## src/rtl/alu_mul_seq.sv

```systemverilog
`default_nettype none
// ============================================================================
//  Module      : alu_mul_seq
//  Description : Multi-cycle unsigned shift-add multiplier sequencer. It does
//                not contain an adder of its own; each iteration borrows the
//                add path of an external param_ALU instance (operALU=3'b010).
//                An OperandWidth x OperandWidth product is built in
//                OperandWidth iterations, one per clock.
//  Revision    : 1.0 - initial release
// ============================================================================
module alu_mul_seq #(
    parameter int OperandWidth = 32,
    parameter int CntWidth     = 6
) (
    input  logic                        clk,
    input  logic                        rst_n,
    input  logic                        start,
    input  logic [OperandWidth-1:0]     multiplicand,
    input  logic [OperandWidth-1:0]     multiplier,
    output logic                        busy,
    output logic                        done,
    output logic [2*OperandWidth-1:0]   product,
    output logic [OperandWidth-1:0]     alu_operandA,
    output logic [OperandWidth-1:0]     alu_operandB,
    output logic [2:0]                  alu_operALU,
    output logic                        alu_carry_in,
    input  logic [OperandWidth-1:0]     alu_result,
    input  logic                        alu_carry_out
);

    // ALU opcode for the plain add path.
    localparam logic [2:0]          C_OP_ADD    = 3'b010;
    // Counter value of the final iteration.
    localparam logic [CntWidth-1:0] C_LAST_ITER = CntWidth'(OperandWidth - 1);

    typedef enum logic [1:0] {
        S_IDLE = 2'd0,
        S_RUN  = 2'd1,
        S_DONE = 2'd2
    } state_t;

    state_t                     r_state;
    state_t                     w_state_nxt;

    // acc holds the upper half of the running partial product, q the lower
    // half interleaved with the not-yet-consumed multiplier bits.
    logic [OperandWidth-1:0]    r_acc;
    logic [OperandWidth-1:0]    r_q;
    logic [OperandWidth-1:0]    r_m;
    logic [CntWidth-1:0]        r_cnt;

    logic [OperandWidth-1:0]    w_acc_nxt;
    logic [OperandWidth-1:0]    w_q_nxt;
    logic [OperandWidth-1:0]    w_m_nxt;
    logic [CntWidth-1:0]        w_cnt_nxt;

    // State and datapath registers; reset aborts any operation immediately.
    always_ff @(posedge clk or negedge rst_n) begin
        if (!rst_n) begin
            r_state <= S_IDLE;
            r_acc   <= '0;
            r_q     <= '0;
            r_m     <= '0;
            r_cnt   <= '0;
        end else begin
            r_state <= w_state_nxt;
            r_acc   <= w_acc_nxt;
            r_q     <= w_q_nxt;
            r_m     <= w_m_nxt;
            r_cnt   <= w_cnt_nxt;
        end
    end

    // Next-state and datapath update: load on accepted start, shift-add in RUN.
    always_comb begin
        w_state_nxt = r_state;
        w_acc_nxt   = r_acc;
        w_q_nxt     = r_q;
        w_m_nxt     = r_m;
        w_cnt_nxt   = r_cnt;

        case (r_state)
            S_IDLE: begin
                if (start) begin
                    w_m_nxt     = multiplicand;
                    w_q_nxt     = multiplier;
                    w_acc_nxt   = '0;
                    w_cnt_nxt   = '0;
                    w_state_nxt = S_RUN;
                end
            end

            S_RUN: begin
                // The ALU carry becomes the new MSB of acc, so the partial
                // sum never loses bit OperandWidth; the sum LSB drops into q.
                {w_acc_nxt, w_q_nxt} = {alu_carry_out, alu_result, r_q[OperandWidth-1:1]};
                w_cnt_nxt            = r_cnt + CntWidth'(1);
                if (r_cnt == C_LAST_ITER) begin
                    w_state_nxt = S_DONE;
                end
            end

            S_DONE: begin
                // Back-to-back reload avoids an idle bubble between products.
                if (start) begin
                    w_m_nxt     = multiplicand;
                    w_q_nxt     = multiplier;
                    w_acc_nxt   = '0;
                    w_cnt_nxt   = '0;
                    w_state_nxt = S_RUN;
                end else begin
                    w_state_nxt = S_IDLE;
                end
            end

            default: begin
                w_state_nxt = S_IDLE;
            end
        endcase
    end

    // Status, product and ALU drive decoded from registered state only.
    always_comb begin
        busy         = (r_state == S_RUN);
        done         = (r_state == S_DONE);
        product      = {r_acc, r_q};
        alu_operALU  = C_OP_ADD;
        alu_carry_in = 1'b0;
        alu_operandA = '0;
        alu_operandB = '0;
        if (r_state == S_RUN) begin
            alu_operandA = r_acc;
            alu_operandB = r_q[0] ? r_m : '0;
        end
    end

endmodule
`default_nettype wire

```

## config.mk

```make
export PLATFORM = ihp-sg13g2
export DESIGN_NAME = alu_mul_seq
export DESIGN_NICKNAME = d
export VERILOG_FILES = /design/src/rtl/alu_mul_seq.sv
export SDC_FILE = /design/constraint.sdc
export NUM_CORES = 1
export LEC_CHECK = 0
export BUFFER_PORTS_ARGS = -buffer_cell sg13g2_buf_2
export CORE_MARGIN = 18
export CORE_UTILIZATION = 50
export CTS_BUF_LIST = sg13g2_buf_4 sg13g2_buf_8
export DETAILED_ROUTE_END_ITERATION = 16
export PLACE_DENSITY_LB_ADDON = 0.2
export SYNTH_ARGS = -nofsm -noshare
export SYNTH_HDL_FRONTEND = slang
export SYNTH_SLANG_ARGS = --single-unit
export TNS_END_PERCENT = 1
```

## constraint.sdc

```tcl
create_clock -name clk -period 1.2 [get_ports clk]
set_clock_uncertainty 0.05 [all_clocks]
set_input_delay 0.24 -clock clk [delete_from_list [all_inputs] [get_ports clk]]
set_output_delay 0.24 -clock clk [all_outputs]
set_load 0.05 [all_outputs]
```

==> run metrics, run 1 <==
status finished with violations; violated checks fanout limit, setup timing; max-cap viol count 0; Final Hold Fails 0; Crit. End Element primary output; n_diodes 0; fillcell total 777; VDD IR max 0.0224 V; Cell Rows 35; gr ovfl total 0; Pwr per Cell Area 1420 nW/um^2; HP Class input port to flip-flop; core area 17,700 sq um; dpl ws -0.0272 ns; r2r setup slk 0.10 ns; Die W 170 microns; Critical Path Start Type flip-flop; vias in the first global route 4,067; DRT antenna net count 0; Register Area 5090 sq um; RSZ-0062 raised after global routing true; DRT Pass-1 Iters 4; DR vias/cell 5.42; worst setup margin -0.297 ns; Worst Tran Pin Value 0.220 ns; nets 821; initial antenna violation count 0; post-placement cell area 11,100 sq um; Crit Reg-Reg Startpoint r_state[1]; worst path required time 0.91 ns; GRT Total Usage 0.0927; Slew Limit Headroom 0.912; Synth Area per Inst 21.1 sq um; Syn Inst Count 427; FF-to-FF End r_acc[26]; ranking of synthesized cells by area dfrbpq_1 (57%), mux2_1 (20%), o21ai_1 (3.6%), buf_8 (3.4%), and2_1 (3.3%); Well-Tap Cells 0; Max Root-Sink Buffers 2; initial core utilization 0.509; post-synth top area cell dfrbpq_1; reg2reg path depth 8; Area Growth Syn to Fin 40.8%; arrival time worst endpoint 1.21 ns; CTS tree built; cts bufs inserted 17; sequential share of the synthesized area 0.565; multi-input logic area 3170 sq um; TNS Setup -14.85 ns; CTS clk-pin slew, worst paths 0.04 ns; Finished Core Util 0.716; share of layout cells above drive strength 1 0.421; Die H 170 microns; synth unique cells 25; FF+latch count, synth 104; GPL Wtd Cong 0.539; CTS Root Cell buf_4; max-slew violations 0; Min-Delay Startpoint alu_result[4]; Warnings, synthesis 1; Tmin final 1.50 ns; largest net degree at the start of global routing 17; clk sinks 104; DR WL/cell 29.1 microns; first-pass GRT wire length 30.0 mm; Vias 3,943; DRC 0; Die ar. 29,000 sq um; Syn Std Cell Area 9010 sq um; Tot Pwr 18,100 uW; Buffers on Ports 229; final setup fails 65; max-fanout violation count 1; top-area cell type share of the netlist area 0.565; Hold EP r_acc[3]; I/O pins 234; H-tree levels 4; Leakage 0.441 uW; initial DRC count 118; worst skew pair latency 0.33 ns; f_max 668 MHz; Setup CP Type flip-flop to primary output; routed wire length 21.2 mm; fin area 12,700 sq um; crit-path max FO 8; dpl hpwl 16.5 mm; hold path cells 3; Final Cycle Share 1.25
## kinds of logic (layout without fill, tap and decap cells)
group | Yosys count | count (layout) | synth area share
AO/OA/AOI/OAI | 40 | 40 | 0.0407
XOR/XNOR | 1 | 1 | 0.00161
buffers and inverters | 67 | 365 | 0.0878
flip-flops | 104 | 104 | 0.565
multiplexers | 99 | 99 | 0.199
other | 2 | 4 | 0.00161
AND/OR/NAND/NOR | 114 | 114 | 0.104
## placed cells by master (no fill, tap or decap), types with 9 or more instances in the layout
| cell | count |
|---|---|
| buf_2 | 188 |
| dfrbpq_1 | 104 |
| mux2_1 | 99 |
| buf_8 | 77 |
| inv_1 | 42 |
| o21ai_1 | 36 |
| nand2_1 | 33 |
| and2_1 | 32 |
| buf_1 | 29 |
| buf_4 | 19 |
| nor2_1 | 17 |
| nor2_2 | 17 |
| dlygate4sd3_1 | 9 |
## repair_timing
action	4_1_cts	5_1_grt
resized for setup	107	50
setup buffers	0	2
pin swaps	2	1
setup endpoints to repair	67	104
hold buffers	1	8
endpoints found under the hold margin	1	8
## power breakdown
part | total [uW] | switching, uW | internal [uW]
clock | 1830 | 807 | 1020
sequential | 7330 | 621 | 6710
combinational | 8920 | 4980 | 3940
## worst max-delay path by stage
stage | from | end | slack (ns)
after floorplan | r_state[1] | alu_operandA[21] | 0.02
after global placement | r_state[1] | alu_operandB[23] | 0.01
after detailed placement | r_state[1] | alu_operandB[22] | -0.03
after CTS | r_state[1] | alu_operandB[22] | -0.28
after global routing | r_state[1] | alu_operandA[24] | -0.38
final | r_state[1] | alu_operandA[24] | -0.30
## per-layer routing
| layer | global-route usage | routed length [microns] |
|---|---|---|
| Metal5 | 0 | 0 |
| Metal3 | 0.135 | 8380 |
| Metal4 | 0.000315 | 674 |
| Metal2 | 0.248 | 12100 |
## registers in the layout, indices dropped and copies added (netlist names)
name	count
r_acc	32
r_m	32
r_q	32
r_cnt	6
r_state	2
## cells in the mapped netlist
master,instances
buf_8,13
nand2_2,1
a21o_1,1
inv_1,34
and4_1,1
xor2_1,1
nand3_1,5
nand4_1,1
buf_16,3
a21oi_1,3
mux2_1,99
dfrbpq_1,104
and2_1,33
nand2b_2,2
inv_2,1
nor2_1,34
buf_2,6
buf_1,6
tielo,1
tiehi,1
nor2b_1,2
o21ai_1,36
buf_4,4
nand2_1,33
nor3_1,2
## area by class of cell
class                      count  area share
tie                            4     0.00229
clock buffer                  17      0.0309
clock inverter                 8     0.00343
inverter                      35      0.0152
timing repair buffer         305       0.297
multi-input combinational    254       0.250
sequential                   104       0.402
## worst max-delay path: stages (launching register included)
cell and delay [ns]:
dfrbpq_1 0.18, nand2b_2 0.11, buf_1 0.11, buf_8 0.10, buf_4 0.10, nor2_1 0.11
buf_4 0.16
## stage by stage
stage,hold slack (ns),std cells
6_report,0.0216,727
5_1_grt,0.000763,727
4_1_cts,0.000795,717
3_5_place_dp,0.212,691
3_3_place_gp,0.206,691
2_1_floorplan,0.195,429
(Power assumes the default switching activity.)
==> run 2, diff against run 1 <==
- CELL_PAD_IN_SITES_DETAIL_PLACEMENT: unset -> 1
- CELL_PAD_IN_SITES_GLOBAL_PLACEMENT: unset -> 1
- CORE_UTILIZATION: 50 -> 40
- clock period: 1.2 -> 1.5 ns (I/O delays scaled with it)
==> run 2 against run 1 <==
  * The flow finishes with violations (fanout limit)
  * Power fell by 23%
  * Wire length up 1.4%
  * Combinational power down 27%
  * Critical path type unchanged
  * Via count decreased by 3.8%
  * Non-clock buffer count fell by 17
  * Final cell count is 2.3% lower
  * Critical path depth unchanged
  * Setup slack better by 0.37 ns
  * Sequential power shrank 20%
  * Hold slack better by 0.16 ns
==> run metrics, run 2 (synthesized netlist as in run 1, its figures left out) <==
Tmin final 1.43 ns; first-pass GRT wire length 31.7 mm (+5.9%); Max Root-Sink Buffers 2 (unchanged); clk sinks 104 (unchanged); Area Growth Syn to Fin 32.1%; Setup CP Type flip-flop to primary output; worst hold margin 0.180 ns (+0.158 ns); TNS Setup 0 ns (+14.85 ns); GPL Wtd Cong 0.583 (+8.3%); worst path required time 1.15 ns (+0.24 ns); max-cap viol count 0 (unchanged); crit-path max FO 7 (-1); max-slew violations 0 (unchanged); Die H 186 microns (+9.3%); DRT Pass-1 Iters 4 (unchanged); count of hold-fix buffers inserted at cts 0 (-1); final setup fails 0 (-100%); DRC 0 (unchanged); HP Class input port to flip-flop; routed wire length 21.5 mm (+1.4%); DRT antenna net count 0 (unchanged); gr ovfl total 0 (unchanged); Pwr per Cell Area 1160 nW/um^2 (-18%); Placed Instances 685 (-0.87%); DR WL/cell 30.2 microns (+3.8%); initial core utilization 0.408 (-0.100); RSZ-0062 raised after global routing true; GRT Total Usage 0.0815 (-0.0112); arrival time worst endpoint 1.08 ns (-0.13 ns); CTS Root Cell buf_8; vias in the first global route 4,421 (+8.7%); Vias 3,794 (-3.8%); largest net degree at the start of global routing 17 (unchanged); VDD IR max 0.0103 V (-54%); Tot Pwr 13,900 uW (-23%); fin area 11,900 sq um (-6.2%); CP Depth 6 (unchanged); Die W 186 microns (+9.3%); Worst Tran Pin Value 0.229 ns (+0.00925 ns); Slew Limit Headroom 0.909 (-0.00369); core area 22,100 sq um (+25%); DR vias/cell 5.34 (-1.5%); status finished with violations; Die ar. 34,600 sq um (+19%); Buffers on Ports 229 (unchanged); Layout Cells excl Fill 710 (-2.3%); Crit path max-delay family buffers and inverters; H-tree levels 4 (unchanged); Crit. End Element primary output; Well-Tap Cells 0 (unchanged); Final Cycle Share 0.952; reg2reg path depth 7 (-1); nets 804 (-2.1%); Critical Path Start Type flip-flop; cts bufs inserted 17 (unchanged); post-placement cell area 11,000 sq um (-1.2%); n_diodes 0 (unchanged); Top Registers r_acc (32), r_m (32), r_q (32); CTS clk-pin slew, worst paths 0.03 ns (about the same); f_max 701 MHz; crit path buf inv count 4 (unchanged); dpl hpwl 17.8 mm (+8.2%); most used cell, CP buf_2; Final Hold Fails 0 (unchanged); most common cell after layout, fill and taps aside buf_2; violated checks fanout limit; max incr delay on CP 0.17 ns (about the same); initial DRC count 131 (+11%); share of layout cells above drive strength 1 0.377 (-0.0434); hold path cells 3 (unchanged); CTS tree built; Leakage 0.671 uW (+52%); initial antenna violation count 0 (unchanged); CP max-delay cell dfrbpq_1; max-fanout violation count 1 (unchanged); worst skew pair latency 0.23 ns (-0.10 ns); crit-path cells nand2b_2 -> buf_4 -> buf_2 -> buf_2 -> nor2_1 -> buf_2; most frequent cells in the layout buf_2 (203), dfrbpq_1 (103), mux2_1 (99); I/O pins 234 (unchanged); Cell Rows 39 (+11%)
==> run 2: cell count changes in the layout (fill, tap and decap cells not counted) <==
cell	previous run	this run
buf_1	29	43
buf_2	188	203
buf_4	19	13
buf_8	77	46
dfrbpq_1	104	103
dfrbpq_2	0	1
dlygate4sd3_1	9	0
nor2_1	17	34
nor2_2	17	0
==> run 2: area by class of cell <==
cell class                 instances  area [sq um]
tie                                4          29.0
inverter                          35           192
multi-input combinational        254          3110
sequential                       104          5100
clock buffer                      17           401
timing repair buffer             288          3030
fill                            1423         10200
clock inverter                     8          43.5
==> run 2: worst reg2reg max path: stages (launching register included) <==
cell and delay, ns:
dfrbpq_1 0.17, nand2b_2 0.11, inv_2 0.05, buf_1 0.19, buf_1 0.22, buf_1 0.21
nand2_1 0.09, o21ai_1 0.05
==> run 2: repair_timing <==
item / in CTS / in global routing
endpoints found under the setup margin: 35 / 37
gates resized for setup: 8 / 66
gates cloned: 0 / 0
setup buffers: 0 / 0
==> run 2: path summary, 6_finish.rpt <==
path	end	start	slack [ns]
setup reg to reg	r_acc[3]	r_state[1]	0.22
setup / recovery	alu_operandA[13]	r_state[1]	0.07
hold / removal	r_acc[22]	alu_result[23]	0.18
max in group asynchronous	r_m[16]	rst_n	0.66
hold reg to reg	r_state[1]	r_cnt[5]	0.22
min in group asynchronous	r_acc[21]	rst_n	0.29
==> run 2: report_power, final <==
group / internal, uW / switching (uW) / total, uW
logic: 2620 / 3850 / 6470
registers: 5370 / 508 / 5880
clock network: 842 / 663 / 1510
total: 8830 / 5020 / 13900
==> run 2: metrics by stage <==
| stage | setup WS, ns | utilization |
|---|---|---|
| final | 0.0726 | 0.539 |
| after floorplan | 0.262 | - |
| after global placement | 0.234 | 0.497 |
| after CTS | 0.00686 | 0.518 |
| after detailed placement | 0.177 | 0.497 |
| after global routing | -0.0322 | 0.539 |
==> run 2: routing by layer <==
layer	routed length, microns	part of all wire	track usage	vias to the layer above
Metal5	0	0	0	-
Metal4	46	0.0021	0	0
Metal3	10000	0.47	0.139	15
Metal1	-	-	-	2039
Metal2	11400	0.53	0.193	1740
==> run 3, diff against run 2 <==
- CORE_MARGIN: 18 -> unset
==> run 3 against run 2 <==
  * Sequential cell count stayed put
  * Clock power is essentially flat
  * Power hardly changed
  * Utilization is 0.31 points higher
  * Critical path type unchanged
  * The flow still finishes with violations (fanout limit)
  * First-iteration DRC count increased by 8.4%
  * Register-to-register slack lost 0.04 ns
==> run metrics, run 3 (synthesized netlist as in run 1, its figures left out) <==
status finished with violations; violated checks fanout limit; WL Metal2 11.6 mm (+1.4%); Setup CP Type flip-flop to primary output; Pwr per Cell Area 1160 nW/um^2 (-0.61%); vias in the first global route 4,358 (-1.4%); Die W 185 microns (-0.54%); Critical Path Start Type flip-flop; Final Cycle Share 0.963 (+0.0111); hold path cells 3 (unchanged); max-slew violations 0 (unchanged); I/O pins 234 (unchanged); max-cap viol count 0 (unchanged); dpl hpwl 17.8 mm (-0.25%); most frequent cells in the layout buf_2 (202), dfrbpq_1 (102), mux2_1 (99); gr ovfl total 0 (unchanged); DR vias/cell 5.40 (+1.1%); routed wire length 21.7 mm (+1.2%); GRT Total Usage 0.0833 (+0.00179); Die H 185 microns (-0.54%); first-pass GRT wire length 31.9 mm (+0.66%); n_diodes 0 (unchanged); max-fanout violation count 1 (unchanged); worst path required time 1.15 ns (about the same); Hold EP r_acc[22]; DRC 0 (unchanged); Crit path max-delay family simple AND/OR/NAND/NOR gates; initial core utilization 0.408 (unchanged); DRT antenna net count 0 (unchanged); largest net degree at the start of global routing 17 (unchanged); RSZ-0062 raised after global routing true; Layout Cells excl Fill 711 (+0.14%); Well-Tap Cells 0 (unchanged); max incr delay on CP 0.18 ns (about the same); clk sinks 104 (unchanged); final setup fails 0 (unchanged); initial antenna violation count 0 (unchanged); Buffers on Ports 229 (unchanged); crit-path max FO 8 (+1); VDD IR max 0.00941 V (-8.6%); Leakage 0.663 uW (-1.1%); crit-path cells nand2b_2 -> inv_4 -> and2_2 -> buf_8 -> buf_8 -> and2_1 -> buf_8; r2r setup slk 0.18 ns (-0.04 ns); CTS clk-pin slew, worst paths 0.03 ns (about the same); CTS Root Cell buf_8; routed wl Metal4 55 microns (+20%); Min-Delay Startpoint alu_result[23]; DR WL/cell 30.6 microns (+1.1%); cts bufs inserted 17 (unchanged); DRT Pass-1 Iters 4 (unchanged); Tmin final 1.44 ns (+0.0167 ns); arrival time worst endpoint 1.09 ns (about the same); most common cell after layout, fill and taps aside buf_2; Vias 3,842 (+1.3%); Final Hold Fails 0 (unchanged); Metal3 WL 10.1 mm (+0.96%); Slew Limit Headroom 0.908 (about the same); worst skew pair latency 0.23 ns (about the same); most used cell, CP buf_8; Max Root-Sink Buffers 2 (unchanged); Crit. End Element primary output; Crit Reg-Reg Startpoint r_state[1]; core area 22,100 sq um (unchanged); count of hold-fix buffers inserted at cts 0 (unchanged); share of layout cells above drive strength 1 0.392 (+0.0149); Area Growth Syn to Fin 32.8%; initial DRC count 142 (+8.4%); crit path buf inv count 4 (unchanged); CP max-delay cell dfrbpq_2; Cell Rows 39 (unchanged); reg2reg path depth 8 (+1); H-tree levels 4 (unchanged); worst setup margin 0.0559 ns (-0.0167 ns); Worst Tran Pin Value 0.231 ns (+0.00149 ns); GPL Wtd Cong 0.593 (+1.7%); Die ar. 34,300 sq um (-1.1%); Placed Instances 681 (-0.58%); nets 805 (+0.12%); worst hold margin 0.181 ns (+0.00113 ns); f_max 692 MHz (-1.2%); HP Class input port to flip-flop; dpl ws 0.0627 ns (-0.114 ns); FF-to-FF End r_acc[31]; Top Registers r_acc (32), r_m (32), r_q (32); CTS tree built
-- run 3: cell count changes in the layout (fill, tap and decap cells not counted), moves of 2 or more --
cell    previous run  this run
buf_4             13        20
nor2_1            34        30
nor2_2             0         4
buf_1             43        40
buf_8             46        43
and2_1            32        30
and2_2             1         3
-- run 3: worst max path at each step --
| stage | cells past startpoint | slack [ns] | to | start |
|---|---|---|---|---|
| global route | 6 | -0.06 | alu_operandA[21] | r_state[1] |
| detailed placement | 7 | 0.06 | alu_operandB[19] | r_state[1] |
| global placement | 7 | 0.17 | alu_operandB[15] | r_state[1] |
| CTS | 6 | -0.01 | alu_operandA[24] | r_state[1] |
| floorplan | 5 | 0.26 | alu_operandA[21] | r_state[1] |
| finish | 7 | 0.06 | alu_operandB[13] | r_state[1] |
-- run 3: stage by stage --
stage	instance area, sq um	power [uW]	setup TNS, ns	utilization
after floorplan	9020	10300	0	-
after global placement	11000	11700	0	0.500
after detailed placement	11000	11800	0	0.500
after CTS	11700	13700	-0.0129	0.531
after global routing	12000	14500	-0.555	0.542
final	12000	13800	0	0.542
-- run 3: area by class of cell --
class,count,area [sq um]
Clock buffer,17,401
Fill cell,1425,10100
Tie cell,4,29.0
Sequential cell,104,5100
Clock inverter,8,43.5
Multi-Input combinational cell,254,3130
Timing Repair Buffer,289,3070
Inverter,35,196
-- run 3: power breakdown --
group | total (uW) | internal, uW | switching [uW]
clock network | 1500 | 842 | 659
registers | 5870 | 5370 | 499
logic | 6480 | 2600 | 3880
-- run 3: worst min-delay path: cells and delay by family --
kind                   cells  cell delay, ns
AND/OR/NAND/NOR            1            0.03
buffers and inverters      1            0.06
AO/OA/AOI/OAI              1            0.04
-- run 3: metal layers --
metal / share of wire / GRT usage / vias up
Metal5: 0 / 0 / -
Metal3: 0.47 / 0.139 / 14
Metal1: - / - / 2054
Metal2: 0.53 / 0.200 / 1774
Metal4: 0.0025 / 0 / 0
-- run 3: repair_timing --
action | CTS | global route
pin swaps | 4 | 0
setup buffers | 2 | 3
gates resized for setup | 36 | 39
setup endpoints to repair | 34 | 53
